--- src/rtl/axil_slave_regfile.sv ---
// AXI4-Lite slave with NREG 32-bit registers, one-deep AW/W buffers and byte-lane writes.
// Define AXIL_SLAVE_REGFILE_PROT_EN to reject non-secure (AxPROT[1]=1) accesses with SLVERR.
module axil_slave_regfile #(
  parameter int          NREG      = 8,
  parameter logic [31:0] BASE_ADDR = 32'h1111_1100
) (
  input  logic        ACLK,
  input  logic        ARESETn,
  input  logic        AWVALID,
  output logic        AWREADY,
  input  logic [31:0] AWADDR,
  input  logic [2:0]  AWPROT,
  input  logic        WVALID,
  output logic        WREADY,
  input  logic [31:0] WDATA,
  input  logic [3:0]  WSTRB,
  output logic        BVALID,
  input  logic        BREADY,
  output logic [1:0]  BRESP,
  input  logic        ARVALID,
  output logic        ARREADY,
  input  logic [31:0] ARADDR,
  input  logic [2:0]  ARPROT,
  output logic        RVALID,
  input  logic        RREADY,
  output logic [31:0] RDATA,
  output logic [1:0]  RRESP
);

  localparam int IW = $clog2(NREG);
  localparam logic [1:0] RESP_OKAY   = 2'b00;
  localparam logic [1:0] RESP_SLVERR = 2'b10;

  logic [NREG-1:0][31:0] regs;
  logic                  ready_en;
  logic                  aw_full;
  logic [31:2]           aw_addr;
  logic                  w_full;
  logic [31:0]           w_data;
  logic [3:0]            w_strb;
  logic                  bvalid;
  logic [1:0]            bresp;
  logic                  rvalid;
  logic [31:0]           rdata;
  logic [1:0]            rresp;

  logic aw_hs, w_hs, ar_hs, commit;
  logic wr_hit, rd_hit;
  logic [IW-1:0] wr_idx, rd_idx;

  function automatic logic addr_hit(input logic [31:2] a);
    return a[31:IW+2] == BASE_ADDR[31:IW+2];
  endfunction

`ifdef AXIL_SLAVE_REGFILE_PROT_EN
  logic aw_nonsec;
  assign wr_hit = addr_hit(aw_addr) && !aw_nonsec;
  assign rd_hit = addr_hit(ARADDR[31:2]) && !ARPROT[1];
`else
  assign wr_hit = addr_hit(aw_addr);
  assign rd_hit = addr_hit(ARADDR[31:2]);
`endif

  // Sub-word address bits and unused protection bits are intentionally ignored.
  logic unused_inputs;
  assign unused_inputs = ^{AWADDR[1:0], ARADDR[1:0], AWPROT, ARPROT};

  assign wr_idx  = aw_addr[IW+1:2];
  assign rd_idx  = ARADDR[IW+1:2];

  assign AWREADY = ready_en && !aw_full;
  assign WREADY  = ready_en && !w_full;
  assign ARREADY = ready_en && !rvalid;

  assign aw_hs   = AWVALID && AWREADY;
  assign w_hs    = WVALID && WREADY;
  assign ar_hs   = ARVALID && ARREADY;
  assign commit  = aw_full && w_full && !bvalid;

  assign BVALID  = bvalid;
  assign BRESP   = bresp;
  assign RVALID  = rvalid;
  assign RDATA   = rdata;
  assign RRESP   = rresp;

  always_ff @(posedge ACLK) begin
    if (!ARESETn) begin
      regs     <= '0;
      ready_en <= 1'b0;
      aw_full  <= 1'b0;
      aw_addr  <= '0;
      w_full   <= 1'b0;
      w_data   <= '0;
      w_strb   <= '0;
      bvalid   <= 1'b0;
      bresp    <= RESP_OKAY;
      rvalid   <= 1'b0;
      rdata    <= '0;
      rresp    <= RESP_OKAY;
`ifdef AXIL_SLAVE_REGFILE_PROT_EN
      aw_nonsec <= 1'b0;
`endif
    end else begin
      ready_en <= 1'b1;

      if (aw_hs) begin
        aw_full <= 1'b1;
        aw_addr <= AWADDR[31:2];
`ifdef AXIL_SLAVE_REGFILE_PROT_EN
        aw_nonsec <= AWPROT[1];
`endif
      end

      if (w_hs) begin
        w_full <= 1'b1;
        w_data <= WDATA;
        w_strb <= WSTRB;
      end

      // Commit only while no response is pending; handshakes cannot collide
      // with it because a full buffer deasserts its READY.
      if (commit) begin
        aw_full <= 1'b0;
        w_full  <= 1'b0;
        bvalid  <= 1'b1;
        bresp   <= wr_hit ? RESP_OKAY : RESP_SLVERR;
        if (wr_hit) begin
          for (int b = 0; b < 4; b++) begin
            if (w_strb[b]) regs[wr_idx][8*b +: 8] <= w_data[8*b +: 8];
          end
        end
      end else if (bvalid && BREADY) begin
        bvalid <= 1'b0;
      end

      // Reads sample regs before this edge's commit lands, so a same-edge
      // write to the same register returns the old value.
      if (ar_hs) begin
        rvalid <= 1'b1;
        rdata  <= rd_hit ? regs[rd_idx] : 32'h0;
        rresp  <= rd_hit ? RESP_OKAY : RESP_SLVERR;
      end else if (rvalid && RREADY) begin
        rvalid <= 1'b0;
      end
    end
  end

endmodule

--- config.mk ---
export PLATFORM = ihp-sg13g2
export DESIGN_NAME = axil_slave_regfile
export DESIGN_NICKNAME = d
export VERILOG_FILES = /design/src/rtl/axil_slave_regfile.sv
export SDC_FILE = /design/constraint.sdc
export NUM_CORES = 1
export LEC_CHECK = 0
export BUFFER_PORTS_ARGS = -buffer_cell sg13g2_buf_2
export CORE_ASPECT_RATIO = 0.7
export CORE_MARGIN = 22
export CORE_UTILIZATION = 50
export CTS_BUF_LIST = sg13g2_buf_8
export DETAILED_ROUTE_END_ITERATION = 6
export PLACE_DENSITY = 0.71
export SLEW_MARGIN = 30
export SYNTH_ARGS = -nofsm -noshare
export SYNTH_HDL_FRONTEND = slang
export SYNTH_SLANG_ARGS = --single-unit
export TNS_END_PERCENT = 100
--- constraint.sdc ---
create_clock -name ACLK -period 1.8 [get_ports ACLK]
set_input_delay 0.36 -clock ACLK [delete_from_list [all_inputs] [get_ports ACLK]]
set_output_delay 0.36 -clock ACLK [all_outputs]
set_load 0.02 [all_outputs]
==> metrics.txt, run 1 <==
sequential fraction of the synthesis area=a little over half; Max stage delay on crit path=approximately 0.20 ns; Worst VDD drop=4400 uV; Post-Synthesis Cells=~1500; vias in the first global route=roughly 13000; Layout fillers=approximately 3300; Global Route Usage Sum=about 8.9%; Crit Path Max Fanout=8; Sink Count=between 300 and 400; status=finished clean; final setup skew=0.00905 ns; worst slew margin relative to its limit=just under 90%; Die Y=around 260 um; die area=0.0906 mm^2; Yosys cell types=28; PwrDens=between 400 and 500 mW/mm^2; 1st-iter DRT viols=just over 500; WS Path Type=register to register; Clock transition at path regs=~0.03 ns; # DRC=0; wirelength, routed=about 61000 um; Pint=13600 uW; Clock Path Buffers=3; Pleak=between 1.5 and 2 uW; Metal4 Wirelength=537 um; Antenna Nets Post-Route=0; Hold Path Origin=WDATA[2]; worst path cell trace=nor4_2 -> nand4_1 -> nor4_2 -> buf_4 -> buf_1 -> nand3_1 -> buf_2 -> mux2_1; Psw=2450 uW; Max Cap Viol=0; Final Cycle Share=89.1%; final layout net count=about 2200; syn_area_per_cell=~21 um^2; Max Fclk=just over 0.6 GHz; global route overflow=0; die width=approximately 350 um; first-pass GRT wire length=approximately 94000 um; initial cell density of the core=50.7%; Flop pwr share=about 68%; RSZ-0062 raised after global routing=no; final setup violation count=0; Metal3 WL=a little under 30000 um; first drt pass iteration count=5; TritonCTS buffer count=between 50 and 60; Tap Cells=0; post-DR vias/cell=about 5.7; slew of the pin with the lowest slew margin=around 0.31 ns; I/O Buffers=around 140; largest net degree at the start of global routing=9; worst skew pair latency=between 0.3 and 0.4 ns; H-tree Lvls=3; CP Launch Type=register; RePlAce Congestion=around 0.52; Detail Placement HPWL=~47000 um; Core Area=around 0.065 mm^2; worst endpoint data arrival time=around 1.8 ns; cell mode on critical path=nor4_2; antenna fix cells=0; CTS tree=done; Ports=roughly 150; crit path time final=roughly 1.6 ns; Root Buffer=buf_8; Hold Buf Count CTS=0; slowest CP cell=buf_2; Post-CTS Setup Bufs=0; P&R area growth vs syn=16.1%; Metal2 Wirelength=around 32000 um; commonest cells after routing, fill and taps aside=361 x dfrbpq_1, 361 x tiehi, 289 x and2_1; layout cell share with drive strength beyond 1=between 10% and 20%; Slew Viols, Final=0; setup_tns=0 ns; CP Launch Point=aw_addr[31]; switching share of total power=between 10% and 20%; Hold WC Path Type=input pin to register; number of antenna violations at the first check in global routing=0; via count=between 10000 and 15000; Final Util=about three fifths; RR Startpoint=aw_addr[31]; Final Hold Viols=0; FP Rows=56; Logic pwr share=4.8%; Clock Power Share=about 27%; number of synthesis warnings=1; Yosys reg bits=between 300 and 400; synthesized area=0.0329 mm^2; pins over their fanout limit=0; worst path required time=between 1.5 and 2 ns; cts repair resizes=0; Setup crit end kind=register; DR WL/cell=roughly 29 um
==> flip-flops by register name, summed over array words and instances, names as in the netlist <==
register and count:
regs 256, RDATA 32, w_data 32, aw_addr 30, w_strb 4, BRESP 1
BVALID 1, RRESP 1, RVALID 1, aw_full 1, ready_en 1, w_full 1
==> final cells by class <==
class / count / area [um^2] / share of cell area [%]
clock buffer: 57 / 1340 / 3.52
clock inverter: 2 / 23.6 / 0.0618
inverter: 8 / 43.5 / 0.114
multi-input combinational: 989 / 13400 / 35.1
sequential: 361 / 17700 / 46.4
tie: 363 / 2630 / 6.91
timing repair buffer: 333 / 3010 / 7.88
==> cells in the mapped netlist, drive strengths merged <==
library cell | instances | area (um^2)
tiehi | 1 | 7.26
dfrbpq | 361 | 17700
tielo | 1 | 7.26
mux4 | 64 | 2440
and2 | 289 | 2620
nand4 | 3 | 32.7
nand3 | 98 | 889
nor2b | 9 | 81.6
a22oi | 32 | 347
nor4 | 7 | 98.0
nor3 | 8 | 116
or2 | 1 | 9.07
nand2 | 72 | 523
or4 | 2 | 29.0
nand2b | 4 | 36.3
inv | 8 | 43.5
nor2 | 39 | 283
a21oi | 70 | 635
nand3b | 2 | 25.4
buf | 173 | 1710
mux2 | 288 | 5230
and4 | 1 | 14.5
==> logic make-up after synthesis <==
kind of cell | share of synthesized area, %
and+or+nand+nor | 14.5
AOI/OAI and AO/OA | 2.99
muxes | 23.3
other | 0.0442
buffers and inverters | 5.33
DFF | 53.8
==> power by group through the flow <==
stage          Combinational [uW]  Sequential, uW  Clock [uW]
2_1_floorplan                 509           11100           0
3_3_place_gp                  744           11100           0
3_5_place_dp                  756           11100           0
4_1_cts                       758           11000        4390
5_1_grt                       843           11000        4670
6_report                      768           11000        4330
==> layer usage <==
| layer | vias up | GRT usage, % | part of all wire, % |
|---|---|---|---|
| Metal3 | 111 | 15.5 | 48 |
| Metal4 | 7 | 0 | 0.87 |
| Metal5 | - | 0 | 0.088 |
| Metal2 | 5391 | 20.6 | 51 |
| Metal1 | 6436 | - | - |
==> worst max-delay path, delay by kind of cell (launching register included) <==
| kind | cells | cell delay [ns] |
|---|---|---|
| simple gates | 4 | 0.63 |
| buf+inv | 3 | 0.50 |
| flops | 1 | 0.18 |
| mux | 1 | 0.17 |
==> path summary, 6_finish.rpt <==
path,cells past startpoint,end,slack [ns]
worst min-delay path,3,w_data[2],0.22
worst max-delay path,8,regs[15],0.20
worst min register to register,2,w_data[9],0.30
worst max register to register,8,regs[15],0.20
==> metrics by stage <==
stage	hold slack [ns]	area [um^2]	std cells	power [uW]	worst slack [ns]
after floorplan	0.276	35500	1894	11600	0.394
after global placement	0.282	36800	2052	11800	0.170
after detailed placement	0.287	36800	2054	11800	0.154
after CTS	0.188	38100	2113	16100	0.178
after global routing	0.181	38100	2113	16500	0.0776
final	0.224	38100	2113	16100	0.195
Note: power is estimated with default switching activity, not from simulation.
==> inputs of run 2 (changes only) <==
--- a/config.mk
+++ b/config.mk
@@ -12,6 +12,7 @@
 export CTS_BUF_LIST = sg13g2_buf_8
 export DETAILED_ROUTE_END_ITERATION = 6
 export PLACE_DENSITY = 0.71
+export REMOVE_ABC_BUFFERS = 1
 export SLEW_MARGIN = 30
 export SYNTH_ARGS = -nofsm -noshare
 export SYNTH_HDL_FRONTEND = slang
==> run 2 against run 1 <==
Effect of this change: cell count hardly changed; worst setup slack worse by 0.043 ns; first-iteration DRC count decreased by 13%; highest routed layer unchanged; sequential share of layout area down 0.082 points.
==> metrics.txt, run 2 (synthesized netlist as in run 1, its figures left out) <==
status=finished clean; Total Power=16100 uW; Max Used Layer=Metal5; Final Cycle Share=91.6%; I/O Buffers=141; Hold WC Path Type=input pin to register; worst r2r dst=regs[87]; Ports=154; Clock Path Buffers=3; Worst VDD drop=between 6000 and 7000 uV; Antenna Nets Post-Route=0; first drt pass iteration count=4; cts repair resizes=0; final setup skew=a little under 0.009 ns; Psw=2510 uW; Crit Path Max Fanout=8; max reg flops=approximately 260; via count=about 12000; PwrDens=between 400 and 500 mW/mm^2; first-pass GRT wire length=roughly 95000 um; Setup crit end kind=register; worst skew pair latency=0.32 ns; worst slew margin relative to its limit=roughly 87%; r2r setup slk=0.15 ns; Die Y=258 um; RePlAce Congestion=approximately 0.54; Root Buffer=buf_8; Critical Path Sink=regs[87]; Metal3 WL=slightly below 30000 um; layout cell share with drive strength beyond 1=12.9%; number of antenna violations at the first check in global routing=0; Final Hold Viols=0; initial cell density of the core=roughly half; Logic pwr share=roughly 4.8%; switching share of total power=15.6%; Final WS setup=between 0.15 and 0.2 ns; CTS tree=done; commonest cells after routing, fill and taps aside=361 x dfrbpq_1, 361 x tiehi, 289 x and2_1; P&R area growth vs syn=16.3%; RR Startpoint=aw_addr[31]; Detail Placement HPWL=between 40000 and 50000 um; DP Worst Slack=between 0.1 and 0.15 ns; r2r worst-path depth=8; TritonCTS buffer count=55; final setup violation count=0; Flop pwr share=68.0%; slew of the pin with the lowest slew margin=approximately 0.34 ns; worst path required time=just under 2 ns; WS Path Type=register to register; vias in the first global route=13200; Max Cap Viol=0; Hold Buf Count CTS=0; die area=approximately 0.091 mm^2; Clock Power Share=a little over a quarter; Post-CTS Setup Bufs=0; Seq. cell area=0.0177 mm^2; crit path time final=between 1.5 and 2 ns; RSZ-0062 raised after global routing=no; Slew Viols, Final=0; Metal4 Wirelength=about 480 um; Hold Path Origin=WDATA[5]; Most flops, register=regs; global route overflow=0; Core Area=0.0648 mm^2; Metal2 Wirelength=approximately 32000 um; FP Rows=56; Global Route Usage Sum=~9%; Layout fillers=3349; Max Fclk=slightly above 0.6 GHz; worst endpoint data arrival time=roughly 1.8 ns; Final Util=slightly below 60%; final layout net count=~2200; CP Launch Type=register; largest net degree at the start of global routing=9; post-DR vias/cell=roughly 5.7; pins over their fanout limit=0; CP Launch Point=aw_addr[31]; antenna fix cells=0; # DRC=0; Tap Cells=0; die width=350 um; multi-input combinational cell area=~0.013 mm^2; H-tree Lvls=3; 1st-iter DRT viols=439; wirelength, routed=about 62000 um; Hold Worst Slack=about 0.21 ns; Sink Count=between 300 and 400; Pint=~14000 uW; Pleak=around 1.9 uW; DR WL/cell=just under 30 um; Clock transition at path regs=roughly 0.030 ns
-- run 2: power groups by stage --
stage | clock network [uW] | logic [uW] | registers (uW)
final | 4400 | 767 | 11000
after global routing | 4710 | 843 | 11000
after CTS | 4420 | 758 | 11000
after detailed placement | 0 | 757 | 11100
after global placement | 0 | 749 | 11100
after floorplan | 0 | 358 | 11100
-- run 2: worst min-delay path by stage --
stage                      end  depth (start not counted)
floorplan               w_full                          2
global placement     w_data[5]                          2
detailed placement   w_data[2]                          2
CTS                 w_data[30]                          3
global route        w_data[31]                          3
finish               w_data[5]                          3
-- run 2: layer usage --
layer | global-route usage [%] | up-vias
Metal3 | 15.4 | 107
Metal5 | 0 | -
Metal2 | 21.0 | 5456
Metal4 | 0 | 2
Metal1 | - | 6438
-- run 2: stage by stage --
| stage | TNS, ns | std cells | instance area, um^2 |
|---|---|---|---|
| 6_report | 0 | 2114 | 38200 |
| 5_1_grt | 0 | 2114 | 38200 |
| 4_1_cts | 0 | 2114 | 38200 |
| 3_5_place_dp | 0 | 2055 | 36800 |
| 3_3_place_gp | 0 | 2055 | 36800 |
| 2_1_floorplan | -129.80 | 1721 | 33800 |
-- run 2: layout make-up --
cell class	instances	area share [%]
repair buffers	334	8.04
multi-input cells	989	35.1
flip-flops and latches	361	46.3
tie cells	363	6.89
clock buffers	57	3.52
inverters	8	0.114
clock inverters	2	0.0617
-- run 2: critical path, stage by stage, from the launching register on --
cell and delay, ns:
dfrbpq_1 0.19, nor4_2 0.16, nand4_1 0.17, nor4_2 0.22
buf_8 0.13, buf_1 0.15, nand3_1 0.14, buf_2 0.20
mux2_1 0.17
==> inputs of run 3 (changes only) <==
--- a/config.mk
+++ b/config.mk
@@ -5,13 +5,14 @@
 export SDC_FILE = /design/constraint.sdc
 export NUM_CORES = 1
 export LEC_CHECK = 0
+export ABC_AREA = 1
 export BUFFER_PORTS_ARGS = -buffer_cell sg13g2_buf_2
 export CORE_ASPECT_RATIO = 0.7
 export CORE_MARGIN = 22
 export CORE_UTILIZATION = 50
 export CTS_BUF_LIST = sg13g2_buf_8
 export DETAILED_ROUTE_END_ITERATION = 6
-export PLACE_DENSITY = 0.71
+export PLACE_DENSITY = 0.69
 export REMOVE_ABC_BUFFERS = 1
 export SLEW_MARGIN = 30
 export SYNTH_ARGS = -nofsm -noshare
==> run 3 against run 2 <==
Effect of this change: power increased by 3.2%; clock power rose by 0.9%; synthesized cell count up 68%; highest routed layer unchanged; largest power group unchanged.
==> metrics.txt, run 3 <==
status=finished clean; wirelength, routed=slightly above 80000 um; final setup skew=0.0168 ns; Clock transition at path regs=about 0.03 ns; pins over their fanout limit=0; FP Rows=61; Max Fclk=0.625 GHz; die width=about 380 um; Hold Crit Depth=3; Final Cycle Share=88.9%; post-synthesis compound-gate area fraction=9.86%; TritonCTS buffer count=55; main combinational cell family by area after synthesis=simple AND/OR/NAND/NOR gates; Pleak=2.24 uW; Seq. cell area=about 0.018 mm^2; CTS tree=done; worst slew margin relative to its limit=between 80% and 90%; vias in the first global route=between 15000 and 20000; I/O Buffers=roughly 140; cell with the most instances after synthesis=nand2_1; sequential fraction of the synthesis area=approximately 45%; number of synthesis warnings=1; Die Y=around 280 um; GR peak layer=Metal2; Global Route Usage Sum=between 10% and 20%; layout cell share with drive strength beyond 1=between 20% and 30%; Sink Count=361; Metal4 usage=less than 1%; cts repair resizes=0; max reg flops=between 200 and 300; worst hold path endpoint=w_data[28]; worst path required time=between 1.5 and 2 ns; post-synthesis mux area share=0%; final setup violation count=0; Final Hold Viols=0; Detail Placement HPWL=approximately 65000 um; via count=roughly 19000; Slew Viols, Final=0; Yosys cell types=26; Primary FF master, synth=dfrbpq_1; most common cell after layout, fill and taps aside=nand2_1; Final Util=between 50% and 60%; CP Launch Type=register; Max Cap Viol=0; Clock Path Buffers=3; WS Path Type=register to register; P&R area growth vs syn=15.0%; first-pass GRT wire length=between 100000 and 150000 um; Metal3 Resource Use GR=between 10% and 20%; Hold WC Path Type=input pin to register; CP Launch Point=aw_addr[20]; Simple-Gate Fraction of Synth Area=34.0%; Setup crit end kind=register; xor and xnor area share after synthesis=0%; Hold Path Origin=WDATA[28]; Antenna Nets Post-Route=0; synthesized area=0.0391 mm^2; Metal2 usage=23.7%; worst endpoint data arrival time=between 1.5 and 2 ns; DR WL/cell=24.7 um; Synth top area share=between 40% and 50%; RSZ-0062 raised after global routing=no; PwrDens=370 mW/mm^2; RePlAce Congestion=0.507; largest net degree at the start of global routing=9; crit path time final=approximately 1.6 ns; Post-Synthesis Cells=between 2000 and 3000; post-DR vias/cell=about 5.6; H-tree Lvls=3; Layout fillers=4249; worst r2r dst=regs[121]; RR Startpoint=aw_addr[20]; Tap Cells=0; multi-input combinational cell area=between 0.015 and 0.02 mm^2; Core Area=0.0770 mm^2; worst skew pair latency=0.32 ns; most area-consuming cells after synthesis=dfrbpq_1 45%, nand2_1 9.1%, nor2b_2 7.3%; Crit Path Max Fanout=8; Worst VDD drop=roughly 14000 uV; Yosys reg bits=about 360; # DRC=0; Ports=roughly 150; Hold Buf Count CTS=0; Root Buffer=buf_8; die area=about 0.11 mm^2; cell accounting for the most synthesized area=dfrbpq_1; number of antenna violations at the first check in global routing=0; first drt pass iteration count=5; r2r setup slk=0.20 ns; global route overflow=0; commonest cells after routing, fill and taps aside=492 x nand2_1, 371 x buf_1, 361 x dfrbpq_1, 361 x tiehi, 259 x nand4_1; antenna fix cells=0; setup_tns=0 ns; Most flops, register=regs; initial cell density of the core=50.8%; final layout net count=around 3400; synth cell count leaders=492 x nand2_1, 361 x dfrbpq_1, 259 x nand4_1, 230 x a21oi_1, 224 x nor2b_2; 1st-iter DRT viols=892; r2r worst-path depth=15; syn_area_per_cell=approximately 15 um^2; slew of the pin with the lowest slew margin=approximately 0.4 ns
==> run 3: timing repair <==
| item | 4_1_cts | 5_1_grt |
|---|---|---|
| pin swaps | 1 | 1 |
| endpoints found under the setup margin | 2 | 47 |
| setup buffers | 0 | 3 |
==> run 3: final cells by class <==
type	count	area share, %
flip-flops and latches	361	39.3
multi-input cells	1768	38.1
repair buffers	578	11.1
tie cells	363	5.86
clock buffers	57	2.99
inverters	205	2.55
clock inverters	2	0.0524
==> run 3: layer usage <==
layer   up-vias  wire, um
Metal1     9862         -
Metal2     8334     41000
Metal3      462     38300
Metal4        4      2890
Metal5        -         7
==> run 3: stage by stage <==
step	instances	total power, uW	hold WS [ns]	instance area (um^2)	setup WS [ns]
after floorplan	2697	11700	0.263	38600	-2.68
after global placement	3271	12300	0.272	43600	0.158
after detailed placement	3272	12300	0.275	43600	0.0157
after CTS	3331	16700	0.212	44900	0.00118
after global routing	3334	17100	0.205	45000	0.0256
final	3334	16700	0.250	45000	0.199
==> run 3: power breakdown <==
| group | switching [uW] | total [uW] | internal (uW) |
|---|---|---|---|
| Combinational | 856 | 1200 | 348 |
| Sequential | 35.8 | 11000 | 11000 |
| Clock | 2090 | 4440 | 2350 |
| Total | 2980 | 16700 | 13700 |
==> run 3: cell families after synthesis <==
group / count (synthesis)
AND/OR/NAND/NOR: 1343
other: 2
flip-flops: 361
buffers and inverters: 451
AO/OA/AOI/OAI: 425
==> run 3: critical path, stage by stage, from the launching register on <==
cell	delay [ns]
dfrbpq_1	0.18
inv_2	0.03
nor2_2	0.04
nand2_1	0.06
nor2_1	0.08
nand2_1	0.09
nor2_2	0.09
buf_8	0.09
buf_8	0.08
buf_8	0.07
buf_1	0.19
buf_8	0.13
buf_1	0.11
nand4_1	0.11
nand2_1	0.08
nor2b_2	0.04
==> run 3: worst max path at each step <==
stage,endpoint,slack (ns)
floorplan,regs[192],-2.68
global placement,regs[245],0.16
detailed placement,regs[60],0.02
CTS,regs[60],0.001
global route,regs[219],0.03
finish,regs[121],0.20
